[src/rtl/pixel_unpacker.sv]
// Pops DATA_SIZE-bit words from a show-ahead FIFO and emits PIX_SIZE-bit pixels under internal raster timing.
// Build option: define PIXEL_UNPACK_MSB_FIRST_EN to emit the most significant slice of each word first.
module pixel_unpacker #(
    parameter int DATA_SIZE = 32,
    parameter int PIX_SIZE  = 8,
    parameter int H_ACTIVE  = 640,
    parameter int H_BLANK   = 160,
    parameter int V_ACTIVE  = 480,
    parameter int V_BLANK   = 45
) (
    input  logic                 clk,
    input  logic                 nRST,
    input  logic                 en,
    input  logic [DATA_SIZE-1:0] fifo_data,
    input  logic                 fifo_empty,
    output logic                 fifo_r_ack,
    output logic [PIX_SIZE-1:0]  pixel,
    output logic                 line_valid,
    output logic                 frame_valid,
    output logic                 underflow
);
    localparam int          PPW      = DATA_SIZE / PIX_SIZE;
    localparam int          IDX_W    = (PPW > 1) ? $clog2(PPW) : 1;
    localparam logic [15:0] H_LAST   = 16'(H_ACTIVE + H_BLANK - 1);
    localparam logic [15:0] V_LAST   = 16'(V_ACTIVE + V_BLANK - 1);
    localparam logic [15:0] H_ACT    = 16'(H_ACTIVE);
    localparam logic [15:0] V_ACT    = 16'(V_ACTIVE);
    localparam logic [IDX_W-1:0] IDX_LAST = IDX_W'(PPW - 1);

    typedef enum logic { IDLE = 1'b0, RUN = 1'b1 } state_e;

    state_e               state_q;
    logic [15:0]          h_q, v_q;
    logic [IDX_W-1:0]     idx_q;
    logic [DATA_SIZE-1:0] word_q;
    logic [PIX_SIZE-1:0]  pixel_q;
    logic                 line_valid_q, frame_valid_q, underflow_q;

    // Pixel slices in emission order; slice 0 always leaves first.
    logic [PPW-1:0][PIX_SIZE-1:0] fifo_sl, word_sl;
    for (genvar k = 0; k < PPW; k++) begin : g_slice
`ifdef PIXEL_UNPACK_MSB_FIRST_EN
        assign fifo_sl[k] = fifo_data[DATA_SIZE-1-k*PIX_SIZE -: PIX_SIZE];
        assign word_sl[k] = word_q[DATA_SIZE-1-k*PIX_SIZE -: PIX_SIZE];
`else
        assign fifo_sl[k] = fifo_data[k*PIX_SIZE +: PIX_SIZE];
        assign word_sl[k] = word_q[k*PIX_SIZE +: PIX_SIZE];
`endif
    end

    logic                h_last, v_last, h_act, v_act, act, fetch;
    logic [PIX_SIZE-1:0] pixel_d;
    logic [IDX_W-1:0]    idx_d;

    always_comb begin
        h_last  = (h_q == H_LAST);
        v_last  = (v_q == V_LAST);
        h_act   = (h_q < H_ACT);
        v_act   = (v_q < V_ACT);
        act     = (state_q == RUN) && h_act && v_act;
        fetch   = act && (idx_q == '0);
        // The FIFO is only looked at on the first pixel of each word.
        fifo_r_ack = fetch && !fifo_empty;
        pixel_d = '0;
        if (fetch)
            pixel_d = fifo_empty ? '0 : fifo_sl[0];
        else if (act)
            pixel_d = word_sl[idx_q];
        idx_d = '0;
        if (act)
            idx_d = (idx_q == IDX_LAST) ? '0 : idx_q + IDX_W'(1);
    end

    always_ff @(posedge clk) begin
        if (!nRST) begin
            state_q       <= IDLE;
            h_q           <= '0;
            v_q           <= '0;
            idx_q         <= '0;
            word_q        <= '0;
            pixel_q       <= '0;
            line_valid_q  <= 1'b0;
            frame_valid_q <= 1'b0;
            underflow_q   <= 1'b0;
        end else begin
            pixel_q       <= pixel_d;
            line_valid_q  <= act;
            frame_valid_q <= (state_q == RUN) && v_act;
            case (state_q)
                IDLE: begin
                    h_q   <= '0;
                    v_q   <= '0;
                    idx_q <= '0;
                    if (en && !fifo_empty) begin
                        state_q     <= RUN;
                        underflow_q <= 1'b0;
                    end
                end
                RUN: begin
                    idx_q <= idx_d;
                    if (fetch) begin
                        // A missing word is replaced by zeros; the raster never waits.
                        word_q <= fifo_empty ? '0 : fifo_data;
                        if (fifo_empty)
                            underflow_q <= 1'b1;
                    end
                    if (h_last) begin
                        h_q <= '0;
                        if (v_last) begin
                            v_q <= '0;
                            if (!en)
                                state_q <= IDLE;
                        end else begin
                            v_q <= v_q + 16'd1;
                        end
                    end else begin
                        h_q <= h_q + 16'd1;
                    end
                end
                default: state_q <= IDLE;
            endcase
        end
    end

    assign pixel       = pixel_q;
    assign line_valid  = line_valid_q;
    assign frame_valid = frame_valid_q;
    assign underflow   = underflow_q;

endmodule

[config.mk]
export PLATFORM = asap7
export DESIGN_NAME = pixel_unpacker
export DESIGN_NICKNAME = d
export VERILOG_FILES = /design/src/rtl/pixel_unpacker.sv
export SDC_FILE = /design/constraint.sdc
export NUM_CORES = 1
export LEC_CHECK = 0
export BUFFER_PORTS_ARGS = -buffer_cell BUFx2_ASAP7_75t_R
export CAP_MARGIN = 20
export CORE_ASPECT_RATIO = 1.5
export CORE_MARGIN = 2
export CORE_UTILIZATION = 35
export CORNER = TC
export CTS_BUF_LIST = BUFx8_ASAP7_75t_R
export DETAILED_ROUTE_END_ITERATION = 10
export PLACE_DENSITY_LB_ADDON = 0.2
export RECOVER_POWER = 25
export SLEW_MARGIN = 20
export SYNTH_ARGS = -nofsm -noshare
export SYNTH_HDL_FRONTEND = slang
export SYNTH_SLANG_ARGS = --single-unit
[constraint.sdc]
# times in ps, capacitances in fF
create_clock -name clk -period 440 [get_ports clk]
set_clock_uncertainty 20 [all_clocks]
set_input_delay 0 -clock clk [delete_from_list [all_inputs] [get_ports clk]]
set_output_delay 0 -clock clk [all_outputs]
set_load 3 [all_outputs]
==> impl_metrics.yaml, run 1 <==
outcome:
  status: "completed"
logic_synthesis:
  yosys_warnings: 1
  synth_area_leader_cell: "DFFHQNx1"
  ys_seq_area_frac: 0.423
  ys_top_cells_by_area: "DFFHQNx1 (42%), AND3x1 (8.3%), OA21x2 (5.5%), AND2x2 (4.7%), NOR2x1 (4.7%)"
  ys_async_sr_fraction: 0
  synth-seq-cells: 70
  ys_types: 27
  syn_inst: 368
  synth_flop_cell: "DFFHQNx1"
  synth_common_cells: "DFFHQNx1 (70), AND3x1 (46), AND2x2 (26), NOR2x1 (26), OA21x2 (26)"
  syn_nets: 404
  syn_area_um2: 48.3
  synth_most_common_cell: "DFFHQNx1"
  synth.top_cell.area_share: 0.423
  synth.avg_cell_area_um2: 0.131
job:
  maxCapViolations: 0
drt:
  wire_per_inst_um: 1.65
  wl_um: 1060
  vias_per_cell: 6.04
  drtPass1Iterations: 4
  drc: 0
  dr.first_iter.drc_count: 63
  vias: 3881
  postRouteAntennaNets: 0
timing:
  final_max_slew_viol_count: 0
  finalHoldViolations: 0
  post-route-period-util: 0.904
  setup_viol: 0
  max_slew.worst_pin.slew_ps: 192
  rsz0062_at_grt: "no"
  tns_ps: 0
  maxSlewHeadroom: 0.399
  finalCriticalPeriod_ps: 398
  fmax_mhz: 2520
  worst_slack_ps: 42.4
critical_path:
  r2r_cells: 8
  worstSetupPathType: "reg -> out"
  ff2ff_setup_slack_ps: 55
  crit_fanout: 53
  cp.arrival_ps: 378
  regToRegStartpoint: "h_q[10]$_SDFF_PP0_"
  startpoint: "h_q[10]$_SDFF_PP0_"
  r2r_end: "word_q[11]$_SDFFE_PN0P_"
  cp.required_ps: 420
  cp-end-kind: "output port"
  crit_path_start_kind: "register"
floorplan:
  die_h_um: 18.4
  dieWidth_um: 13.6
  fp.coreArea_um2: 133
  die_area_um2: 250
  ioPinCount: 48
  rows: 52
  start_util: 0.362
power_and_ir_drop:
  combPwrFrac: 0.115
  switching_share: 0.254
  power_frac_clock: 0.392
  ir_worst_vdd_uv: 2250
  cellInternalPower_uw: 296
  power.switching_uw: 101
  seq_power_share: 0.493
  p_leak_uw: 0.0626
  power_density_nw_per_um2: 6130
clocking:
  clk_latency_ps: 55
  cts_setup_buffers: 0
  numCtsBuffers: 9
  clk_pin_slew_worst_paths_ps: 17
  cts.sinks: 70
  htreeDepth: 3
  root_buffer: "BUFx8"
  cts_tree: "built"
  clockBufferDepth: 2
global_routing:
  grt_pass1_wl_um: 1720
  grt_max_degree: 54
  grtUsageTotal: 0.0517
  grt-ovfl-total: 0
  grt_pass1_vias: 3718
finish:
  area_growth_pct: 34.1
  nets: 570
  final_core_utilization: 0.485
  drive_above_1_share: 0.501
  fill_cells: 731
  n_antenna_cell: 0
placed_design:
  dp_hpwl_um: 699
  place_congestion: 0.522
  place_ws_ps: 78.9
  portBuffers: 47
hold_path:
  min_path_cells: 5
  worstHoldPathType: "in -> reg"
  min_to: "pixel[2]$_SDFF_PN0_"
  worst_hold_startpoint: "fifo_data[2]"
[state kept, by name, indices dropped and copies added (netlist names)]
signal,cells
v_q,16
word_q,24
state_q,1
pixel,8
line_valid,1
frame_valid,1
idx_q,2
underflow,1
h_q,16
[worst max-delay path by stage]
stage	slack, ps	to	cells past startpoint
after CTS	52	fifo_r_ack	6
final	42	fifo_r_ack	6
after floorplan	113	v_q[14]$_SDFFE_PN0P_	6
after detailed placement	79	v_q[14]$_SDFFE_PN0P_	5
after global placement	83	v_q[15]$_SDFFE_PN0P_	5
after global routing	31	fifo_r_ack	6
[kinds of logic (layout without fill, tap and decap cells)]
group / after synthesis / count (layout) / share of synthesized area
and+or+nand+nor: 177 / 177 / 0.336
buffers and inverters: 44 / 215 / 0.0562
DFF: 70 / 70 / 0.423
AOI/OAI and AO/OA: 68 / 68 / 0.155
xor gates and xnor gates: 9 / 9 / 0.0299
[critical path, cell delays in order, from the launching register on]
cell      delay, ps
DFFHQNx1         73
AND4x1           38
AND4x1           47
AND4x1           39
BUFx6f           34
AND2x2           38
BUFx2            24
[what timing repair did]
| action | 4_1_cts | 5_1_grt |
|---|---|---|
| endpoints found under the hold margin | 34 | 8 |
| gates resized for setup | 0 | 0 |
| hold buffers | 106 | 20 |
[power groups by stage]
stage | Clock, µW | Sequential (µW) | Combinational, µW
after detailed placement | 0 | 202 | 31.0
after global routing | 164 | 195 | 47.9
after global placement | 0 | 202 | 30.8
after CTS | 157 | 196 | 43.1
after floorplan | 0 | 202 | 23.0
final | 156 | 195 | 45.6
[through the flow]
stage                     instance area, µm²  instances  hold slack, ps  power, µW
after global routing                    64.7        643           0.184        407
final                                   64.7        643           0.524        397
after CTS                               63.3        623           -35.7        395
after global placement                  53.4        501            7.36        233
after floorplan                         48.3        368           -9.59        225
after detailed placement                53.4        501            7.60        233
[cell type report]
class                           count  area, µm²  area share
Inverter                           22      0.962      0.0149
Tap cell                          104       3.03      0.0468
Multi-Input combinational cell    254       25.2       0.388
Sequential cell                    70       20.4       0.315
Clock buffer                        9       1.57      0.0243
Timing Repair Buffer              177       13.0       0.201
Clock inverter                      7      0.598     0.00923
[cells in the final DEF (no fill, tap or decap), drive strengths merged, types with 5 or more instances in the layout]
cell and n:
AND2 26, AND3 49, AND4 9, AO21 11, AO32 9, BUF 186, DFFHQN 70, INV 29
NAND2 17, NOR2 26, OA21 26, OAI21 10, OAI22 7, OR2 10, OR3 17, OR4 12
OR5 5, XOR2 8
[metal layers]
| layer | global-route usage | wire [µm] | vias to the layer above | share of wire |
|---|---|---|---|---|
| M7 | 0 | 0 | - | 0 |
| M6 | 0 | 0 | 0 | 0 |
| M5 | 0.0174 | 37 | 0 | 0.035 |
| M4 | 0.0157 | 54 | 34 | 0.051 |
| M3 | 0.110 | 554 | 139 | 0.52 |
| M2 | 0.106 | 416 | 2078 | 0.39 |
| M1 | - | - | 1630 | - |
No activity file was read; power rests on OpenSTA's default activity.
==> inputs of run 2 (changes only) <==
--- a/config.mk
+++ b/config.mk
@@ -7,7 +7,7 @@
 export LEC_CHECK = 0
 export BUFFER_PORTS_ARGS = -buffer_cell BUFx2_ASAP7_75t_R
 export CAP_MARGIN = 20
-export CORE_ASPECT_RATIO = 1.5
+export CORE_ASPECT_RATIO = 0.8
 export CORE_MARGIN = 2
 export CORE_UTILIZATION = 35
 export CORNER = TC
@@ -15,7 +15,6 @@
 export DETAILED_ROUTE_END_ITERATION = 10
 export PLACE_DENSITY_LB_ADDON = 0.2
 export RECOVER_POWER = 25
-export SLEW_MARGIN = 20
 export SYNTH_ARGS = -nofsm -noshare
 export SYNTH_HDL_FRONTEND = slang
 export SYNTH_SLANG_ARGS = --single-unit
==> impl_metrics.yaml, run 2 (same netlist as run 1, synthesis figures left out) <==
outcome:
  status: "completed"
finish:
  drive_above_1_share: 0.501
  final_cell_mix: "BUFx2 (175), DFFHQNx1 (70), AND3x1 (46)"
  fin_cells: 615
  n_antenna_cell: 0
  largest_reg_flops: 24
  area_growth_pct: 32.4
  reg_top3: "word_q: 24 flops, h_q: 16 flops, v_q: 16 flops"
  nets: 570
  regMostFlops: "word_q"
  final_common_cell: "BUFx2"
  fill_cells: 722
global_routing:
  grtUsageTotal: 0.0522
  grt-ovfl-total: 0
  grt_max_degree: 54
  grt_pass1_wl_um: 1690
  grt_pass1_vias: 3586
critical_path:
  crit_buf_inv: 3
  cp_slowest_cell: "DFFHQNx1"
  r2r_cells: 8
  path_cells: "AND4x1, AND5x1, AND4x1, BUFx6f, AND3x1, BUFx2, OA21x2, BUFx2"
  ff2ff_setup_slack_ps: 56
  cp.arrival_ps: 407
  crit_fanout: 53
  slowest_delay_ps: 69
  worstSetupPathType: "reg -> reg"
  regToRegStartpoint: "v_q[10]$_SDFFE_PN0P_"
  r2r_end: "word_q[31]$_SDFFE_PN0P_"
  cp-end-kind: "register"
  cp.required_ps: 463
  cp_top_family: "simple AND/OR/NAND/NOR gates"
  crit_path_start_kind: "register"
clocking:
  ctsHoldBuffers: 102
  cts_setup_buffers: 0
  root_buffer: "BUFx8"
  clockBufferDepth: 2
  clk_latency_ps: 55
  htreeDepth: 3
  post_cts_resized: 0
  numCtsBuffers: 9
  clk_pin_slew_worst_paths_ps: 15
  cts_tree: "built"
  cts.sinks: 70
drt:
  wire_per_inst_um: 1.71
  drtPass1Iterations: 4
  postRouteAntennaNets: 0
  vias: 3887
  wl_um: 1050
  drc: 0
  vias_per_cell: 6.32
  dr.first_iter.drc_count: 129
timing:
  rsz0062_at_grt: "no"
  maxSlewHeadroom: 0.413
  fmax_mhz: 2600
  finalHoldViolations: 0
  post-route-period-util: 0.873
  finalCriticalPeriod_ps: 384
  max_slew.worst_pin.slew_ps: 188
  final_max_slew_viol_count: 0
  tns_ps: 0
  worst_slack_ps: 55.9
  setup_viol: 0
placed_design:
  dp.cells: 471
  place_ws_ps: 80.0
  dp_hpwl_um: 683
  portBuffers: 47
  place_congestion: 0.541
power_and_ir_drop:
  ir_worst_vdd_uv: 1760
  p_leak_uw: 0.0624
  power_density_nw_per_um2: 6210
hold_path:
  worstHoldPathType: "in -> reg"
  min_to: "pixel[0]$_SDFF_PN0_"
  worst_hold_startpoint: "fifo_data[0]"
  min_path_cells: 5
floorplan:
  start_util: 0.360
  rows: 38
  fp.coreArea_um2: 134
  die_h_um: 14.5
  ioPinCount: 48
  die_area_um2: 248
  dieWidth_um: 17.1
job:
  maxCapViolations: 0
run 2: changes by cell type in the layout (fill, tap and decap cells not counted), sizes merged:
cell,before,now
BUF,186,187
INV,29,28
run 2: how the worst max path moves through the flow:
stage | startpoint | to | cells after the start
final | v_q[10]$_SDFFE_PN0P_ | word_q[31]$_SDFFE_PN0P_ | 8
after detailed placement | v_q[0]$_SDFFE_PN0P_ | v_q[15]$_SDFFE_PN0P_ | 5
after global routing | v_q[10]$_SDFFE_PN0P_ | fifo_r_ack | 6
after CTS | v_q[10]$_SDFFE_PN0P_ | fifo_r_ack | 6
after floorplan | v_q[1]$_SDFFE_PN0P_ | v_q[14]$_SDFFE_PN0P_ | 6
after global placement | v_q[0]$_SDFFE_PN0P_ | v_q[15]$_SDFFE_PN0P_ | 5
run 2: power by group:
| group | switching, µW | internal [µW] | total (µW) |
|---|---|---|---|
| Sequential | 2.63 | 194 | 196 |
| Combinational | 19.6 | 25.5 | 45.2 |
| Clock | 73.3 | 82.0 | 155 |
| Total | 95.5 | 301 | 397 |
run 2: layout make-up:
type / instances / area [µm²] / area share
Multi-Input combinational cell: 254 / 25.2 / 0.393
Sequential cell: 70 / 20.4 / 0.319
Timing Repair Buffer: 177 / 13.0 / 0.203
Tap cell: 76 / 2.22 / 0.0347
Clock buffer: 10 / 1.75 / 0.0274
Inverter: 22 / 0.962 / 0.0151
Clock inverter: 6 / 0.437 / 0.00684
run 2: worst register-to-register path, delay by kind of cell (launching register included):
family                 cells  stage delay [ps]
and+or+nand+nor            4              191
AOI/OAI and AO/OA          1               19
buffers and inverters      3               74
DFF                        1               69
run 2: through the flow:
step | util | instance area, µm² | total power (µW) | hold WS (ps)
final | 0.477 | 63.9 | 397 | 0.0539
after global routing | 0.477 | 63.9 | 409 | 0.408
after CTS | 0.463 | 62.0 | 396 | -36.7
after detailed placement | 0.391 | 52.4 | 233 | 7.37
after global placement | 0.391 | 52.4 | 233 | 7.46
after floorplan | - | 48.3 | 225 | -9.59
run 2: layer usage:
metal | track usage | up-vias | routed length, µm
M5 | 0.0195 | 0 | 42
M7 | 0 | - | 0
M6 | 0 | 0 | 0
M2 | 0.122 | 2050 | 476
M1 | - | 1630 | -
M3 | 0.0930 | 173 | 463
M4 | 0.0214 | 34 | 69
==> inputs of run 3 (changes only) <==
--- a/config.mk
+++ b/config.mk
@@ -5,6 +5,7 @@
 export SDC_FILE = /design/constraint.sdc
 export NUM_CORES = 1
 export LEC_CHECK = 0
+export ABC_AREA = 1
 export BUFFER_PORTS_ARGS = -buffer_cell BUFx2_ASAP7_75t_R
 export CAP_MARGIN = 20
 export CORE_ASPECT_RATIO = 0.8
==> impl_metrics.yaml, run 3 <==
outcome:
  status: "completed"
global_routing:
  use_m3: 0.0831
  grtUsagem4: 0.0160
  grt-ovfl-total: 0
  grt_max_degree: 33
  grt_pass1_vias: 3953
  grtUsageTotal: 0.0515
  grt_use_m2: 0.135
  grt_pass1_wl_um: 1940
  grt_busiest_layer: "M2"
logic_synthesis:
  synth.avg_cell_area_um2: 0.127
  syn_area_um2: 57.7
  ys_async_sr_fraction: 0
  ys_top_cells_by_area: "DFFHQNx1 (35%), NAND2x1 (10%), AOI21x1 (6.9%), OR4x1 (4.9%), AO21x1 (4.5%)"
  ys_seq_area_frac: 0.354
  synth_flop_cell: "DFFHQNx1"
  synth.top_cell.area_share: 0.354
  syn_inst: 456
  yosys_warnings: 1
  synth-seq-cells: 70
  synth_most_common_cell: "DFFHQNx1"
  ys_types: 32
  synth_area_leader_cell: "DFFHQNx1"
  syn_nets: 492
  synth_common_cells: "DFFHQNx1 (70), NAND2x1 (66), INVx1 (47)"
timing:
  finalCriticalPeriod_ps: 383
  maxSlewHeadroom: 0.408
  setup_viol: 0
  final_max_slew_viol_count: 0
  rsz0062_at_grt: "no"
  finalHoldViolations: 0
  tns_ps: 0
  fmax_mhz: 2610
  max_slew.worst_pin.slew_ps: 189
  post-route-period-util: 0.871
floorplan:
  start_util: 0.366
  fp.coreArea_um2: 158
  die_h_um: 15.5
  dieWidth_um: 18.4
  ioPinCount: 48
  die_area_um2: 284
  rows: 41
power_and_ir_drop:
  ir_worst_vdd_uv: 1650
  power_frac_clock: 0.384
  combPwrFrac: 0.147
  power_density_nw_per_um2: 6010
  seq_power_share: 0.469
  power.switching_uw: 108
  switching_share: 0.254
  cellInternalPower_uw: 318
  p_leak_uw: 0.0611
critical_path:
  cp_top_family: "simple AND/OR/NAND/NOR gates"
  crit_end: "fifo_r_ack"
  ff2ff_setup_slack_ps: 74
  crit_fanout: 8
  startpoint: "h_q[12]$_SDFF_PP0_"
  cp-end-kind: "output port"
  worstSetupPathType: "reg -> out"
  r2r_cells: 6
  cpMostUsedCell: "INVx1"
  slowest_delay_ps: 67
  cp_num_cells: 8
  r2r_end: "v_q[6]$_SDFFE_PN0P_"
  cp.required_ps: 420
  cp.arrival_ps: 363
  regToRegStartpoint: "h_q[0]$_SDFF_PP0_"
  crit_buf_inv: 3
  crit_path_start_kind: "register"
  path_cells: "NAND2x1, NOR2x2, INVx1, OR3x1, NOR3x2, NAND2x2, INVx1, BUFx2"
  cp_slowest_cell: "DFFHQNx1"
finish:
  regMostFlops: "word_q"
  nets: 630
  largest_reg_flops: 24
  n_antenna_cell: 0
  reg_top3: "word_q: 24 flops, h_q: 16 flops, v_q: 16 flops"
  area_growth_pct: 22.9
  fin_area_um2: 70.9
  drive_above_1_share: 0.366
  final_cell_mix: "BUFx2 (146), DFFHQNx1 (70), NAND2x1 (66), INVx1 (49), AOI21x1 (34)"
  fill_cells: 846
  final_common_cell: "BUFx2"
drt:
  postRouteAntennaNets: 0
  vias: 4246
  drtPass1Iterations: 4
  wl_um: 1200
  drc: 0
  dr.first_iter.drc_count: 95
  wire_per_inst_um: 1.76
  vias_per_cell: 6.23
placed_design:
  dp_hpwl_um: 865
  place_congestion: 0.532
  portBuffers: 47
  place_area_um2: 61.8
clocking:
  cts_setup_buffers: 0
  numCtsBuffers: 9
  clk_latency_ps: 53
  root_buffer: "BUFx8"
  clockBufferDepth: 2
  htreeDepth: 3
  cts_tree: "built"
  cts.sinks: 70
  clk_pin_slew_worst_paths_ps: 16
  post_cts_resized: 0
hold_path:
  worstHoldPathType: "in -> reg"
job:
  maxCapViolations: 0
run 3: logic make-up (layout without fill, tap and decap cells):
family	count (synthesis)	in the layout	share of synthesized area
and+or+nand+nor	201	201	0.356
AOI/OAI and AO/OA	104	104	0.199
buffers and inverters	77	220	0.0801
DFF	70	70	0.354
xor gates and xnor gates	4	4	0.0111
run 3: through the flow:
stage                     instances  hold WS, ps  utilization  worst slack, ps  power [µW]
after global routing            681         1.88        0.450             39.2         438
after detailed placement        566         7.03        0.391             99.6         255
after floorplan                 456        -12.0            -              154         246
after CTS                       681        0.206        0.452             57.7         429
after global placement          566         7.19        0.391             97.9         255
final                           681        0.878        0.450             56.8         427
run 3: power groups by stage:
stage | combinational (µW) | sequential, µW | clock [µW]
after detailed placement | 49.1 | 206 | 0
after global placement | 49.1 | 206 | 0
after CTS | 63.2 | 200 | 166
after floorplan | 41.7 | 204 | 0
final | 62.9 | 200 | 164
after global routing | 66.5 | 200 | 172
run 3: how the worst min path moves through the flow:
stage                   from                      end  depth (start not counted)
2_1_floorplan   fifo_data[0]      pixel[0]$_SDFF_PN0_                          2
3_3_place_gp    fifo_data[3]      pixel[3]$_SDFF_PN0_                          3
3_5_place_dp    fifo_data[0]      pixel[0]$_SDFF_PN0_                          3
4_1_cts        fifo_data[28]  word_q[28]$_SDFFE_PN0P_                          6
5_1_grt        fifo_data[28]  word_q[28]$_SDFFE_PN0P_                          6
6_report       fifo_data[28]  word_q[28]$_SDFFE_PN0P_                          6
run 3: worst min-delay path: cells and delay by family:
| family | cells | cell delay [ps] |
|---|---|---|
| AND/OR/NAND/NOR | 2 | 29 |
| buffers and inverters | 3 | 49 |
| AO/OA/AOI/OAI | 1 | 9 |
run 3: routing by layer:
layer	share of wire	up-vias	routed length (µm)
M1	-	1805	-
M2	0.49	2219	582
M3	0.40	197	478
M4	0.083	25	99
M5	0.031	0	37
M6	0	0	0
M7	0	-	0
run 3: area by class of cell:
| cell class | count | area [µm²] | share of cell area |
|---|---|---|---|
| flip-flops and latches | 70 | 20.4 | 0.288 |
| clock buffers | 12 | 2.10 | 0.0296 |
| clock inverters | 4 | 0.233 | 0.00329 |
| inverters | 55 | 2.52 | 0.0356 |
| well taps | 82 | 2.39 | 0.0337 |
| repair buffers | 149 | 10.9 | 0.154 |
| multi-input cells | 309 | 32.4 | 0.456 |
run 3: what timing repair did:
| action | CTS | global route |
|---|---|---|
| hold endpoints to repair | 40 | 0 |
| endpoints found under the setup margin | 0 | 0 |
| hold buffers | 99 | 0 |
